File: src/rtl/maple_tx.sv
// maple_tx: Maple bus frame transmitter. Pops FIFO bytes and drives start/data/end patterns.
// Define MAPLE_TX_CHECKSUM_EN to append an XOR checksum byte before the end pattern.
module maple_tx #(
   parameter int unsigned DIV = 10
) (
   input  logic       clk_i,
   input  logic       rst_ni,
   input  logic       start_i,
   input  logic [7:0] count_i,
   input  logic [7:0] fifo_data_i,
   input  logic       fifo_avail_i,
   output logic       fifo_strobe_o,
   output logic       sdcka_o,
   output logic       sdckb_o,
   output logic       drive_en_o,
   output logic       busy_o,
   output logic       done_o,
   output logic       underrun_o
);

   localparam int unsigned TickW = $clog2(DIV);

   typedef enum logic [2:0] {
      StIdle,
      StStart,
      StBits,
`ifdef MAPLE_TX_CHECKSUM_EN
      StCsum,
`endif
      StEnd
   } state_e;

   state_e           state_q, state_d;
   logic [TickW-1:0] tick_cnt_q, tick_cnt_d;
   logic [3:0]       idx_q, idx_d;
   logic [7:0]       byte_cnt_q, byte_cnt_d;
   logic [7:0]       data_q, data_d;
   logic             underrun_q, underrun_d;
   logic             drive_en_q, drive_en_d;
   logic             done_q, done_d;
   logic             sdcka_q, sdcka_d;
   logic             sdckb_q, sdckb_d;
`ifdef MAPLE_TX_CHECKSUM_EN
   logic [7:0]       csum_q, csum_d;
`endif

   logic tick_end;
   logic fetch_slot;
   logic fetch_go;

   // Line pair {A,B} held during tick idx of the given state.
   function automatic logic [1:0] line_enc(input state_e st, input logic [3:0] idx,
                                           input logic [7:0] data);
      logic [2:0] pos;
      logic       bit_v;
      logic [1:0] enc;
      pos   = 3'd7 - idx[3:1];
      bit_v = data[pos];
      unique case (st)
         StStart: begin
            if (idx == 4'd0) begin
               enc = 2'b01;
            end else if (idx == 4'd9) begin
               enc = 2'b11;
            end else begin
               enc = {1'b0, ~idx[0]};
            end
         end
`ifdef MAPLE_TX_CHECKSUM_EN
         StBits, StCsum: begin
`else
         StBits: begin
`endif
            // Bits 7,5,3,1 clock on A with data on B; bits 6,4,2,0 swap the roles.
            if (!idx[1]) begin
               enc = {~idx[0], bit_v};
            end else begin
               enc = {bit_v, ~idx[0]};
            end
         end
         StEnd:   enc = {(~idx[0]) | (idx == 4'd5), idx == 4'd5};
         default: enc = 2'b11;
      endcase
      return enc;
   endfunction

   assign tick_end   = (tick_cnt_q == TickW'(DIV - 1));
   assign fetch_slot = tick_end && (((state_q == StStart) && (idx_q == 4'd9)) ||
                                    ((state_q == StBits) && (idx_q == 4'd15)));
   assign fetch_go   = fetch_slot && (byte_cnt_q != 8'd0) && fifo_avail_i;

   always_ff @(posedge clk_i) begin
      if (!rst_ni) begin
         state_q    <= StIdle;
         tick_cnt_q <= '0;
         idx_q      <= '0;
         byte_cnt_q <= '0;
         data_q     <= '0;
         underrun_q <= 1'b0;
         drive_en_q <= 1'b0;
         done_q     <= 1'b0;
         sdcka_q    <= 1'b1;
         sdckb_q    <= 1'b1;
`ifdef MAPLE_TX_CHECKSUM_EN
         csum_q     <= '0;
`endif
      end else begin
         state_q    <= state_d;
         tick_cnt_q <= tick_cnt_d;
         idx_q      <= idx_d;
         byte_cnt_q <= byte_cnt_d;
         data_q     <= data_d;
         underrun_q <= underrun_d;
         drive_en_q <= drive_en_d;
         done_q     <= done_d;
         sdcka_q    <= sdcka_d;
         sdckb_q    <= sdckb_d;
`ifdef MAPLE_TX_CHECKSUM_EN
         csum_q     <= csum_d;
`endif
      end
   end

   always_comb begin
      state_d    = state_q;
      tick_cnt_d = tick_cnt_q;
      idx_d      = idx_q;
      byte_cnt_d = byte_cnt_q;
      data_d     = data_q;
      underrun_d = underrun_q;
      drive_en_d = drive_en_q;
      done_d     = 1'b0;
`ifdef MAPLE_TX_CHECKSUM_EN
      csum_d     = csum_q;
`endif
      if (state_q != StIdle) begin
         tick_cnt_d = tick_end ? '0 : tick_cnt_q + 1'b1;
      end
      unique case (state_q)
         StIdle: begin
            if (start_i) begin
               state_d    = StStart;
               tick_cnt_d = '0;
               idx_d      = '0;
               byte_cnt_d = count_i;
               underrun_d = 1'b0;
               drive_en_d = 1'b1;
`ifdef MAPLE_TX_CHECKSUM_EN
               csum_d     = '0;
`endif
            end
         end
         StStart, StBits: begin
            if (fetch_slot) begin
               idx_d = '0;
               if (fetch_go) begin
                  state_d    = StBits;
                  data_d     = fifo_data_i;
                  byte_cnt_d = byte_cnt_q - 8'd1;
`ifdef MAPLE_TX_CHECKSUM_EN
                  csum_d     = csum_q ^ fifo_data_i;
`endif
               end else begin
                  // Out of bytes: either the frame is complete or the FIFO ran dry.
                  underrun_d = underrun_q | (byte_cnt_q != 8'd0);
`ifdef MAPLE_TX_CHECKSUM_EN
                  state_d    = StCsum;
                  data_d     = csum_q;
`else
                  state_d    = StEnd;
`endif
               end
            end else if (tick_end) begin
               idx_d = idx_q + 4'd1;
            end
         end
`ifdef MAPLE_TX_CHECKSUM_EN
         StCsum: begin
            if (tick_end) begin
               if (idx_q == 4'd15) begin
                  state_d = StEnd;
                  idx_d   = '0;
               end else begin
                  idx_d = idx_q + 4'd1;
               end
            end
         end
`endif
         StEnd: begin
            if (tick_end) begin
               if (idx_q == 4'd5) begin
                  state_d    = StIdle;
                  idx_d      = '0;
                  drive_en_d = 1'b0;
                  done_d     = 1'b1;
               end else begin
                  idx_d = idx_q + 4'd1;
               end
            end
         end
         default: state_d = StIdle;
      endcase
      {sdcka_d, sdckb_d} = line_enc(state_d, idx_d, data_d);
   end

   always_comb begin
      fifo_strobe_o = fetch_go;
      busy_o        = (state_q != StIdle);
      sdcka_o       = sdcka_q;
      sdckb_o       = sdckb_q;
      drive_en_o    = drive_en_q;
      done_o        = done_q;
      underrun_o    = underrun_q;
   end

endmodule
File: config.mk
export PLATFORM = ihp-sg13g2
export DESIGN_NAME = maple_tx
export DESIGN_NICKNAME = d
export VERILOG_FILES = /design/src/rtl/maple_tx.sv
export SDC_FILE = /design/constraint.sdc
export NUM_CORES = 1
export LEC_CHECK = 0
export BUFFER_PORTS_ARGS = -buffer_cell sg13g2_buf_2
export CAP_MARGIN = 20
export CORE_MARGIN = 22
export CORE_UTILIZATION = 45
export DETAILED_ROUTE_END_ITERATION = 16
export HOLD_SLACK_MARGIN = 0.05
export PLACE_DENSITY_LB_ADDON = 0.2
export SYNTH_ARGS = -nofsm -noshare
export SYNTH_HDL_FRONTEND = slang
export SYNTH_SLANG_ARGS = --single-unit
File: constraint.sdc
create_clock -name clk_i -period 2.7 [get_ports clk_i]
set_clock_uncertainty 0.2 [all_clocks]
set_input_delay 0.54 -clock clk_i [delete_from_list [all_inputs] [get_ports clk_i]]
set_output_delay 0.54 -clock clk_i [all_outputs]
set_load 0.02 [all_outputs]
[Word-level counts from Yosys, hierarchy flattened]
Index checks and enable logic that the tools add are counted.
Word-level totals
  flip-flop bits (word level): 32
  logic and storage cells: 91
  input port bits: 20
Operators by class
  reduce and logical (&&, ||, !) cells: 17
  bitwise logic cells: 3
  $lt $le $gt $ge: 1
  muxes and demuxes: 38
  add/subtract/negate cells: 4
  equal/unequal tests: 18
Operators by type and width (count)
  8-bit 2-to-1 mux: 6
  4-bit 2-to-1 mux: 9
  4-bit == test (second input constant): 4
  8-bit one-hot mux with 2 select lines: 1
  3-bit by 2-bit == test with 1-bit output (second input constant): 4
  3-bit 2-to-1 mux: 4
  2-bit != test (second input constant): 6
  4-bit one-hot mux with 3 select lines: 1
  4-bit AND reduction: 3
  1-bit 2-to-1 mux: 9
  3-bit one-hot mux with 3 select lines: 1
  4-bit by 1-bit adder with 4-bit output (second input constant): 2
  4-bit by 3-bit == test with 1-bit output (second input constant): 2
  8-bit nonzero test: 1
  8-bit by 1-bit subtractor with 8-bit output (second input constant): 1
  3-bit by 1-bit == test with 1-bit output (second input constant): 2
  2-bit 2-to-1 mux: 3
  2-bit one-hot mux with 3 select lines: 1
  1-bit logical AND: 5
  4-bit logical NOT: 1
  3-bit by 4-bit less-than comparator with 1-bit output (second input constant): 1
  1-bit one-hot mux with 2 select lines: 2
  2-bit nonzero test: 2
  1-bit binary-select mux with 3-bit select: 1
  8 further kinds: 9

[Depth between registers and ports, before layout]
Gate-level depths: netlist of run 1.
  depth in word-level cells: 13
  mapped depth: 10
  mapped depth without buffers: 8

[Least setup slack after synthesis of run 1]
No wires, ideal clock.
  path type: input -> register
  start: in fifo_avail_i
  end: reg sdckb_q (netlist: sdckb_o)
  buffers on the path: 0
  data required time: 2.375 ns
  path slack: 0.809 ns
  arrival: 1.566 ns
  cell stages on the path: 7
  path through: o21ai_1 nor4_2 mux2_2 mux4_1 or2_1 nand3_1 nand3_1
On the way
  word-level cells in the longest chain between the ends: 8
  elaborated cells between the ends (all ways): 14
  classes of those cells: eq/ne: 3; mux: 10; reduce/logical: 1
RTL lines
  from (decl): line 11  | input logic fifo_avail_i,
  1-bit logical AND *: line 90  | assign fetch_go = fetch_slot && (byte_cnt_q != 8'd0) && fifo_avail_i;
  8-bit 2-to-1 mux: line 156  | if (fetch_go) begin
  8-bit 2-to-1 mux: line 154  | if (fetch_slot) begin
  8-bit 2-to-1 mux: line 139  | unique case (state_q)
  1-bit binary-select mux with 3-bit select: line 58  | bit_v = data[pos];
  1-bit 2-to-1 mux (implied by the code): line 58
  2-bit 2-to-1 mux: line 75  | if (!idx[1]) begin
  2-bit one-hot mux with 3 select lines *: line 59  | unique case (st)
  to (signal assigned): line 117  | sdckb_q <= sdckb_d;
  to (decl): line 42  | logic sdckb_q, sdckb_d;
Every way passes the cells marked *; elsewhere a longest branch is shown, timed or not. The select of a mux whose other input is x is not followed.
A chain may end at the register's enable or synchronous reset.

[Worst setup path after layout of run 1]
  start: reg state_q[0]
  end: reg sdcka_q (netlist: sdcka_o)
On the way
  word-level cells in the longest chain between the ends: 13
  elaborated cells between the ends (all ways): 37
  classes of those cells: add/sub: 1; eq/ne: 8; mux: 17; bitwise: 2; reduce/logical: 9
RTL lines
  from (decl): line 33  | state_e state_q, state_d;
  from (signal assigned): line 94  | state_q <= StIdle;
  from (signal assigned): line 108  | state_q <= state_d;
  branches (longest 12 deep; another with 3-bit subtractor)
  2-bit one-hot mux with 3 select lines *: line 59
  to (signal assigned): line 116  | sdcka_q <= sdcka_d;
  to (decl): line 41  | logic sdcka_q, sdcka_d;
Every way passes the cells marked *. The select of a mux whose other input is x is not followed.

==> results.sh, run 1 <==
export IMPL_antenna_found_initial=0
export IMPL_holdBufCountCts=0
export IMPL_viasPerCell=5.847
export IMPL_worstSetupPathType="reg2reg"
export IMPL_synth_area_leaders="dfrbpq_1 (44%), nor2_1 (6.5%), o21ai_1 (5.7%)"
export IMPL_synth_top_area_share_pct=43.74
export IMPL_worstPathArrival_ps=1930
export IMPL_pin_count=27
export IMPL_cts_root_buf="buf_4"
export IMPL_core_area_mm2=0.007595
export IMPL_gr_total_overflow=0
export IMPL_postRouteAntennaNets=0
export IMPL_die_x_um=131.8
export IMPL_place_hpwl_mm=5.153
export IMPL_drive_gt1_share_pct=15.00
export IMPL_vias=1754
export IMPL_relSlewSlack_pct=83.09
export IMPL_gp_congestion=0.4818
export IMPL_ys_warn_count=1
export IMPL_ys_ff_latch=31
export IMPL_final_min_clock_period_ps=2037
export IMPL_area_delta_synth_final_pct=16.82
export IMPL_fin_nets=321
export IMPL_rsz0062_at_grt="false"
export IMPL_status="completed"
export IMPL_clkTransAtPathRegs_ps=40
export IMPL_drv_fanout=0
export IMPL_grt_start_max_net_pins=9
export IMPL_worstMarginPinSlew_ps=424.0
export IMPL_cts_setup_buffers=0
export IMPL_grt_pass1_wl_mm=10.60
export IMPL_critPathCaptureType="flip-flop"
export IMPL_cts_path_max_buffers=2
export IMPL_wl_mm=6.509
export IMPL_cts_tree="done"
export IMPL_postPlaceCellArea_mm2=0.003921
export IMPL_yosysSeqAreaShare_pct=43.74
export IMPL_yosysTopAreaCell="dfrbpq_1"
export IMPL_finalCritPeriodShare_pct=75.45
export IMPL_final_cells=300
export IMPL_rows=23
export IMPL_die_h_um=131.8
export IMPL_p_per_area_mw_per_mm2=239.4
export IMPL_design_area_mm2=0.004057
export IMPL_route_detailed_wl_per_inst_um=21.70
export IMPL_synth_distinct_cells=33
export IMPL_cts_buffers=9
export IMPL_hold_class="reg2reg"
export IMPL_syn_area_per_cell_um2=14.97
export IMPL_synthesis_area_mm2=0.003473
export IMPL_cts_htree_levels=3
export IMPL_setup_tns_ps=0
export IMPL_die_area_mm2=0.01738
export IMPL_synth_cells=232
export IMPL_grt_pass1_vias=1809
export IMPL_setup_violations=0
export IMPL_finalMaxSlewViolations=0
export IMPL_leakagePower_uw=0.2373
export IMPL_critPathLaunchType="flip-flop"
export IMPL_tap_cells=0
export IMPL_fmax_mhz=490.9
export IMPL_dp_cells=290
export IMPL_firstDrtPassIters=4
export IMPL_critPathRequiredTime_ps=2590
export IMPL_max_cap_viol_count=0
export IMPL_clock_latency_ps=220
export IMPL_port_buffers=26
export IMPL_path_max_fanout=8
export IMPL_hold_viol=0
export IMPL_ctsResizeCount=0
export IMPL_drc_errors=0
export IMPL_diodes=0
export IMPL_cts_sinks=31
export IMPL_peakVddDrop_mv=3.032
export IMPL_grt_use_total_pct=5.497
export IMPL_start_util_pct=45.72
export IMPL_first_iter_violations=113
-- final timing paths --
check	start	end	slack (ps)	depth (start not counted)
setup / recovery	state_q[0]$_SDFF_PN0_	sdcka_o$_SDFF_PN1_	660	10
hold / removal	data_q[6]$_SDFF_PN0_	data_q[6]$_SDFF_PN0_	100	2
setup reg to reg	state_q[0]$_SDFF_PN0_	sdcka_o$_SDFF_PN1_	660	10
hold reg to reg	data_q[6]$_SDFF_PN0_	data_q[6]$_SDFF_PN0_	100	2
-- cell usage in the layout (no fill, tap or decap), types with 6 or more instances in the layout --
| cell | synthesis | routed |
|---|---|---|
| a21oi_1 | 17 | 17 |
| a22oi_1 | 12 | 12 |
| and2_1 | 9 | 9 |
| buf_1 | 7 | 12 |
| buf_2 | 2 | 26 |
| buf_4 | 0 | 9 |
| dfrbpq_1 | 31 | 31 |
| inv_1 | 12 | 13 |
| mux2_1 | 6 | 6 |
| nand2_1 | 23 | 23 |
| nand2b_1 | 7 | 7 |
| nor2_1 | 31 | 31 |
| nor3_1 | 8 | 8 |
| o21ai_1 | 22 | 22 |
| tiehi | 1 | 31 |
-- power breakdown --
group          switching (uW)  internal, uW  total, uW
clock network             105           123        228
registers                8.69           635        644
logic                    59.6          40.4        100
-- final cells by class --
| class | count | area, um^2 |
|---|---|---|
| fillers | 441 | 3538 |
| multi-input cells | 178 | 1789 |
| flip-flops and latches | 31 | 1519 |
| repair buffers | 38 | 323.0 |
| tie cells | 31 | 225.0 |
| clock buffers | 9 | 130.6 |
| inverters | 12 | 65.32 |
| clock inverters | 1 | 5.443 |
-- cell usage after synthesis --
library cell	n
dfrbpq_1	31
nor2_1	31
nand2_1	23
o21ai_1	22
a21oi_1	17
a22oi_1	12
inv_1	12
and2_1	9
nor3_1	8
buf_1	7
nand2b_1	7
mux2_1	6
nand3_1	5
nor2b_1	5
a21o_1	4
nor4_1	4
a221oi_1	3
nand3b_1	3
nand4_1	3
buf_2	2
mux2_2	2
mux4_1	2
nor2b_2	2
nor4_2	2
or2_1	2
and4_2	1
buf_8	1
nor2_2	1
or2_2	1
or4_1	1
or4_2	1
tiehi	1
xor2_1	1
-- metal layers --
layer,up-vias,track usage [%],wire [um]
Metal1,947,-,-
Metal2,780,14.50,3525
Metal3,25,8.262,2840
Metal4,2,0,142
Metal5,-,0,1
-- worst max-delay path, cell delays in order, from the launching register on --
cell,delay [ps]
dfrbpq_1,220
buf_1,160
nor2_2,150
buf_1,170
inv_1,80
nor2_1,210
a221oi_1,150
buf_1,160
mux4_1,240
nand4_1,120
nand4_1,60
-- kinds of logic (layout without fill, tap and decap cells) --
| family | after synthesis | count (layout) | share of synthesized area, % |
|---|---|---|---|
| AOI/OAI and AO/OA | 58 | 58 | 16.66 |
| other | 1 | 31 | 0.2090 |
| and+or+nand+nor | 109 | 109 | 27.96 |
| buffers and inverters | 22 | 60 | 4.546 |
| xor gates and xnor gates | 1 | 1 | 0.4180 |
| muxes | 10 | 10 | 6.479 |
| DFF | 31 | 31 | 43.74 |
-- flip-flops by register name, summed over array words and instances, names as in the netlist --
name and flops:
done_o 1, state_q 2, sdcka_o 1, tick_cnt_q 4, sdckb_o 1, drive_en_o 1, idx_q 4, byte_cnt_q 8
underrun_o 1, data_q 8
-- metrics by stage --
step	total power (uW)	util, %	setup WS, ps	hold slack (ps)
floorplan	720.2	-	808.9	72.50
global placement	747.4	51.62	586.7	92.49
detailed placement	749.5	51.62	543.4	96.01
CTS	980.4	53.42	670.8	104.8
global route	1013	53.42	519.1	120.1
finish	971.3	53.42	662.8	103.7
Power figures use the tool's default switching activity.
==> run 2: changes to the inputs <==
- clock period: 2.7 -> 1.85 ns (I/O delays scaled with it)
==> run 2 against run 1 <==
Maximum frequency increased by 16%; die area unchanged; critical path depth decreased by 1; first-iteration DRC count increased by 34%; global-route usage about the same; register-to-register slack got worse by 580 ps; sequential share of layout area decreased by 1.1 points.
==> results.sh, run 2 (synthesis results as in run 1) <==
export IMPL_status="completed"
export IMPL_max_cap_viol_count=0
export IMPL_tap_cells=0
export IMPL_grt_pass1_vias=1856
export IMPL_combPwrFrac_pct=10.6
export IMPL_critPathCaptureType="flip-flop"
export IMPL_gr_total_overflow=0
export IMPL_finalCritPeriodShare_pct=95.25
export IMPL_pwr_share_seq_pct=65.7
export IMPL_critPathRequiredTime_ps=1750
export IMPL_port_buffers=26
export IMPL_viasPerCell=5.787
export IMPL_cts_path_max_buffers=2
export IMPL_clock_latency_ps=220
export IMPL_layout_common_cells="buf_2 (32), nor2_1 (31), tiehi (31)"
export IMPL_core_area_mm2=0.007595
export IMPL_r2r_start="byte_cnt_q[0]$_SDFFE_PN0P_"
export IMPL_pre_cts_ws_ps=108.0
export IMPL_postRouteAntennaNets=0
export IMPL_first_iter_violations=151
export IMPL_antenna_found_initial=0
export IMPL_drive_gt1_share_pct=16.88
export IMPL_cts_buffers=9
export IMPL_worstMarginPinSlew_ps=221.2
export IMPL_die_area_mm2=0.01738
export IMPL_clockPowerShare_pct=23.7
export IMPL_grt_pass1_wl_mm=10.58
export IMPL_route_detailed_wl_per_inst_um=21.19
export IMPL_vias=1817
export IMPL_critPathLaunchType="flip-flop"
export IMPL_fin_nets=335
export IMPL_rows=23
export IMPL_critPathLaunch="byte_cnt_q[0]$_SDFFE_PN0P_"
export IMPL_finalMaxSlewViolations=0
export IMPL_grt_use_total_pct=5.503
export IMPL_gp_congestion=0.4841
export IMPL_holdBufCountCts=0
export IMPL_leakagePower_uw=0.2257
export IMPL_layout_setup_ws_ps=87.79
export IMPL_diodes=0
export IMPL_pin_count=27
export IMPL_cts_root_buf="buf_4"
export IMPL_clkTransAtPathRegs_ps=40
export IMPL_drv_fanout=0
export IMPL_final_min_clock_period_ps=1762
export IMPL_hold_viol=0
export IMPL_hold_slack_ps=98.16
export IMPL_grt_start_max_net_pins=9
export IMPL_p_per_area_mw_per_mm2=341.5
export IMPL_drc_errors=0
export IMPL_cts_sinks=31
export IMPL_hold_class="reg2reg"
export IMPL_biggestRegsByFlops="byte_cnt_q x8, data_q x8"
export IMPL_p_switching_uw=259.5
export IMPL_fmax_mhz=567.5
export IMPL_firstDrtPassIters=4
export IMPL_die_h_um=131.8
export IMPL_peakVddDrop_mv=2.993
export IMPL_cts_htree_levels=3
export IMPL_p_int_uw=1168
export IMPL_holdCritStartpoint="data_q[6]$_SDFF_PN0_"
export IMPL_layout_cells_most_common="buf_2"
export IMPL_wl_mm=6.653
export IMPL_relSlewSlack_pct=91.18
export IMPL_start_util_pct=45.72
export IMPL_worstSetupPathType="reg2reg"
export IMPL_die_x_um=131.8
export IMPL_cts_tree="done"
export IMPL_setup_violations=0
export IMPL_path_max_fanout=6
export IMPL_place_hpwl_mm=5.201
export IMPL_area_delta_synth_final_pct=20.43
export IMPL_dp_cells=302
export IMPL_final_cells=314
export IMPL_worstPathArrival_ps=1660
export IMPL_p_sw_share_pct=18.17
## run 2: cell types whose count changed in the layout (fill, tap and decap cells not counted), sizes merged
cell / previous run / this run
buf: 47 / 61
## run 2: worst paths after layout
check	to	slack [ps]	cells past startpoint
min	data_q[6]$_SDFF_PN0_	100	2
max reg2reg	sdckb_o$_SDFF_PN1_	90	9
max	sdckb_o$_SDFF_PN1_	90	9
min reg2reg	data_q[6]$_SDFF_PN0_	100	2
## run 2: per-stage QoR
step           power, uW  setup TNS, ps  instance area [um^2]  utilization (%)
2_1_floorplan       1051              0                  3690                -
3_3_place_gp        1096              0                  4013            52.84
3_5_place_dp        1098              0                  4013            52.84
4_1_cts             1439              0                  4150            54.63
5_1_grt             1493         -20.33                  4182            55.06
6_report            1428              0                  4182            55.06
## run 2: layout make-up
cell class / count / area, um^2
fill: 458 / 3413
multi-input combinational: 178 / 1800
sequential: 31 / 1520
timing repair buffer: 52 / 435.5
tie: 31 / 225.0
clock buffer: 9 / 130.6
inverter: 12 / 65.32
clock inverter: 1 / 5.443
## run 2: what timing repair did
item                                    4_1_cts  5_1_grt
resized for setup                             0        4
setup buffers                                 0        2
endpoints found under the hold margin         0        0
endpoints found under the setup margin        0        3
## run 2: routing by layer
metal / share of wire (%) / track usage [%] / up-vias / routed length [um]
Metal1: - / - / 976 / -
Metal2: 53 / 14.05 / 789 / 3514
Metal3: 43 / 8.628 / 52 / 2859
Metal4: 4.2 / 0 / 0 / 280
Metal5: 0 / 0 / - / 0
## run 2: power groups by stage
stage	registers [uW]	clock network (uW)	logic, uW
after floorplan	947	0	104
after global placement	947	0	148
after detailed placement	948	0	150
after CTS	938	350	150
after global routing	940	383	170
final	939	338	152
## run 2: critical path, cell delays in order, from the launching register on
cell and delay (ps):
dfrbpq_1 210, or4_2 280, o21ai_1 190, nor4_2 80, buf_2 130, mux2_2 160, mux4_1 180, or2_1 100
nand3_1 40, nand3_1 70
==> run 3: changes to the inputs <==
- PLACE_DENSITY: default -> 0.78
- PLACE_DENSITY_LB_ADDON: 0.2 -> default
==> run 3 against run 2 <==
Non-clock buffer count rose by 4; core utilization rose by 0.53 points; via count rose by 2.0%; critical path type is now reg2out; wire length rose by 2.4%; sequential share of layout area fell by 0.30 points; die area did not move; largest power group unchanged; maximum frequency fell by 0.56%; global-route usage fell by 0.22 points.
==> results.sh, run 3 (synthesis results as in run 1) <==
export IMPL_gr_total_overflow=0
export IMPL_drive_gt1_share_pct=16.98
export IMPL_holdBufCountCts=0
export IMPL_tap_cells=0
export IMPL_route_detailed_wl_per_inst_um=21.43
export IMPL_rsz0062_at_grt="false"
export IMPL_firstDrtPassIters=4
export IMPL_cts_htree_levels=3
export IMPL_cts_sinks=31
export IMPL_biggestRegsByFlops="byte_cnt_q x8, data_q x8"
export IMPL_antenna_found_initial=0
export IMPL_pin_count=27
export IMPL_peakVddDrop_mv=4.495
export IMPL_drc_errors=0
export IMPL_setup_tns_ps=0
export IMPL_max_cap_viol_count=0
export IMPL_design_area_mm2=0.004222
export IMPL_postPlaceCellArea_mm2=0.004030
export IMPL_clkTransAtPathRegs_ps=40
export IMPL_clock_latency_ps=220
export IMPL_cts_buffers=9
export IMPL_layout_common_cells="nor2_1 (31), tiehi (31), buf_2 (31)"
export IMPL_postRouteAntennaNets=0
export IMPL_start_util_pct=45.72
export IMPL_grt_pass1_wl_mm=10.25
export IMPL_worstMarginPinSlew_ps=310.6
export IMPL_status="completed"
export IMPL_final_min_clock_period_ps=1772
export IMPL_viasPerCell=5.827
export IMPL_setup_violations=0
export IMPL_place_hpwl_mm=5.321
export IMPL_port_buffers=26
export IMPL_relSlewSlack_pct=87.61
export IMPL_cts_path_max_buffers=2
export IMPL_p_per_area_mw_per_mm2=339.2
export IMPL_first_iter_violations=101
export IMPL_critPathLaunchType="flip-flop"
export IMPL_rows=23
export IMPL_hold_viol=0
export IMPL_seq_area_mm2=0.001522
export IMPL_gp_congestion=0.4789
export IMPL_grt_start_max_net_pins=9
export IMPL_fmax_mhz=564.3
export IMPL_worstSetupPathType="reg2out"
export IMPL_diodes=0
export IMPL_area_delta_synth_final_pct=21.58
export IMPL_hold_class="reg2reg"
export IMPL_multi_input_area_mm2=0.001794
export IMPL_vias=1853
export IMPL_cts_root_buf="buf_4"
export IMPL_grt_pass1_vias=1730
export IMPL_leakagePower_uw=0.2264
export IMPL_worstPathArrival_ps=1200
export IMPL_die_area_mm2=0.01738
export IMPL_die_x_um=131.8
export IMPL_core_area_mm2=0.007595
export IMPL_finalMaxSlewViolations=0
export IMPL_wl_mm=6.814
export IMPL_finalCritPeriodShare_pct=95.79
export IMPL_nFillCells=440
export IMPL_total_power_uw=1432
export IMPL_cts_tree="done"
export IMPL_drv_fanout=0
export IMPL_path_max_fanout=4
export IMPL_fin_nets=339
export IMPL_critPathRequiredTime_ps=1280
export IMPL_grt_use_total_pct=5.288
export IMPL_die_h_um=131.8
export IMPL_critPathCaptureType="output pin"
[run 3: cell count changes in the layout (fill, tap and decap cells not counted), sizes merged]
cell	before	now
buf	61	65
[run 3: worst max-delay path: stages, from the launching register on]
cell      delay, ps
dfrbpq_1        220
nor2b_1         140
nand4_1         200
or2_2           210
nor2_1          100
buf_2           120
[run 3: timing repair]
action / in CTS / in global routing
endpoints found under the setup margin: 0 / 11
setup buffers: 0 / 6
resized for setup: 0 / 3
[run 3: layout make-up]
class	instances	share of cell area (%)
clock inverters	1	0.1289
clock buffers	9	3.094
flip-flops and latches	31	36.05
repair buffers	56	11.35
inverters	12	1.547
multi-input cells	178	42.50
tie cells	31	5.329
[run 3: metal layers]
metal,routed length [um],GRT usage (%)
Metal4,283,0
Metal5,23,0
Metal3,2614,7.349
Metal2,3893,14.75
[run 3: worst paths after layout]
kind         slack (ps)              endpoint                     start  depth (start not counted)
max reg2reg          90    sdcka_o$_SDFF_PN1_  tick_cnt_q[2]$_SDFF_PN0_                          8
min reg2reg         100  data_q[2]$_SDFF_PN0_      data_q[2]$_SDFF_PN0_                          2
max                  80         fifo_strobe_o  tick_cnt_q[3]$_SDFF_PN0_                          5
min                 100  data_q[2]$_SDFF_PN0_      data_q[2]$_SDFF_PN0_                          2
[run 3: where the power goes]
part           total [uW]  switching [uW]  internal [uW]
Sequential            940            12.2            927
Clock                 334             155            179
Combinational         159            91.6           67.0
[run 3: metrics by stage]
stage	utilization (%)	hold WS [ps]	setup WS, ps	instances
floorplan	-	72.50	118.1	262
global placement	53.06	82.38	108.7	302
detailed placement	53.06	86.58	64.18	302
CTS	54.85	97.50	37.89	312
global route	55.59	109.6	9.867	318
finish	55.59	95.69	77.82	318
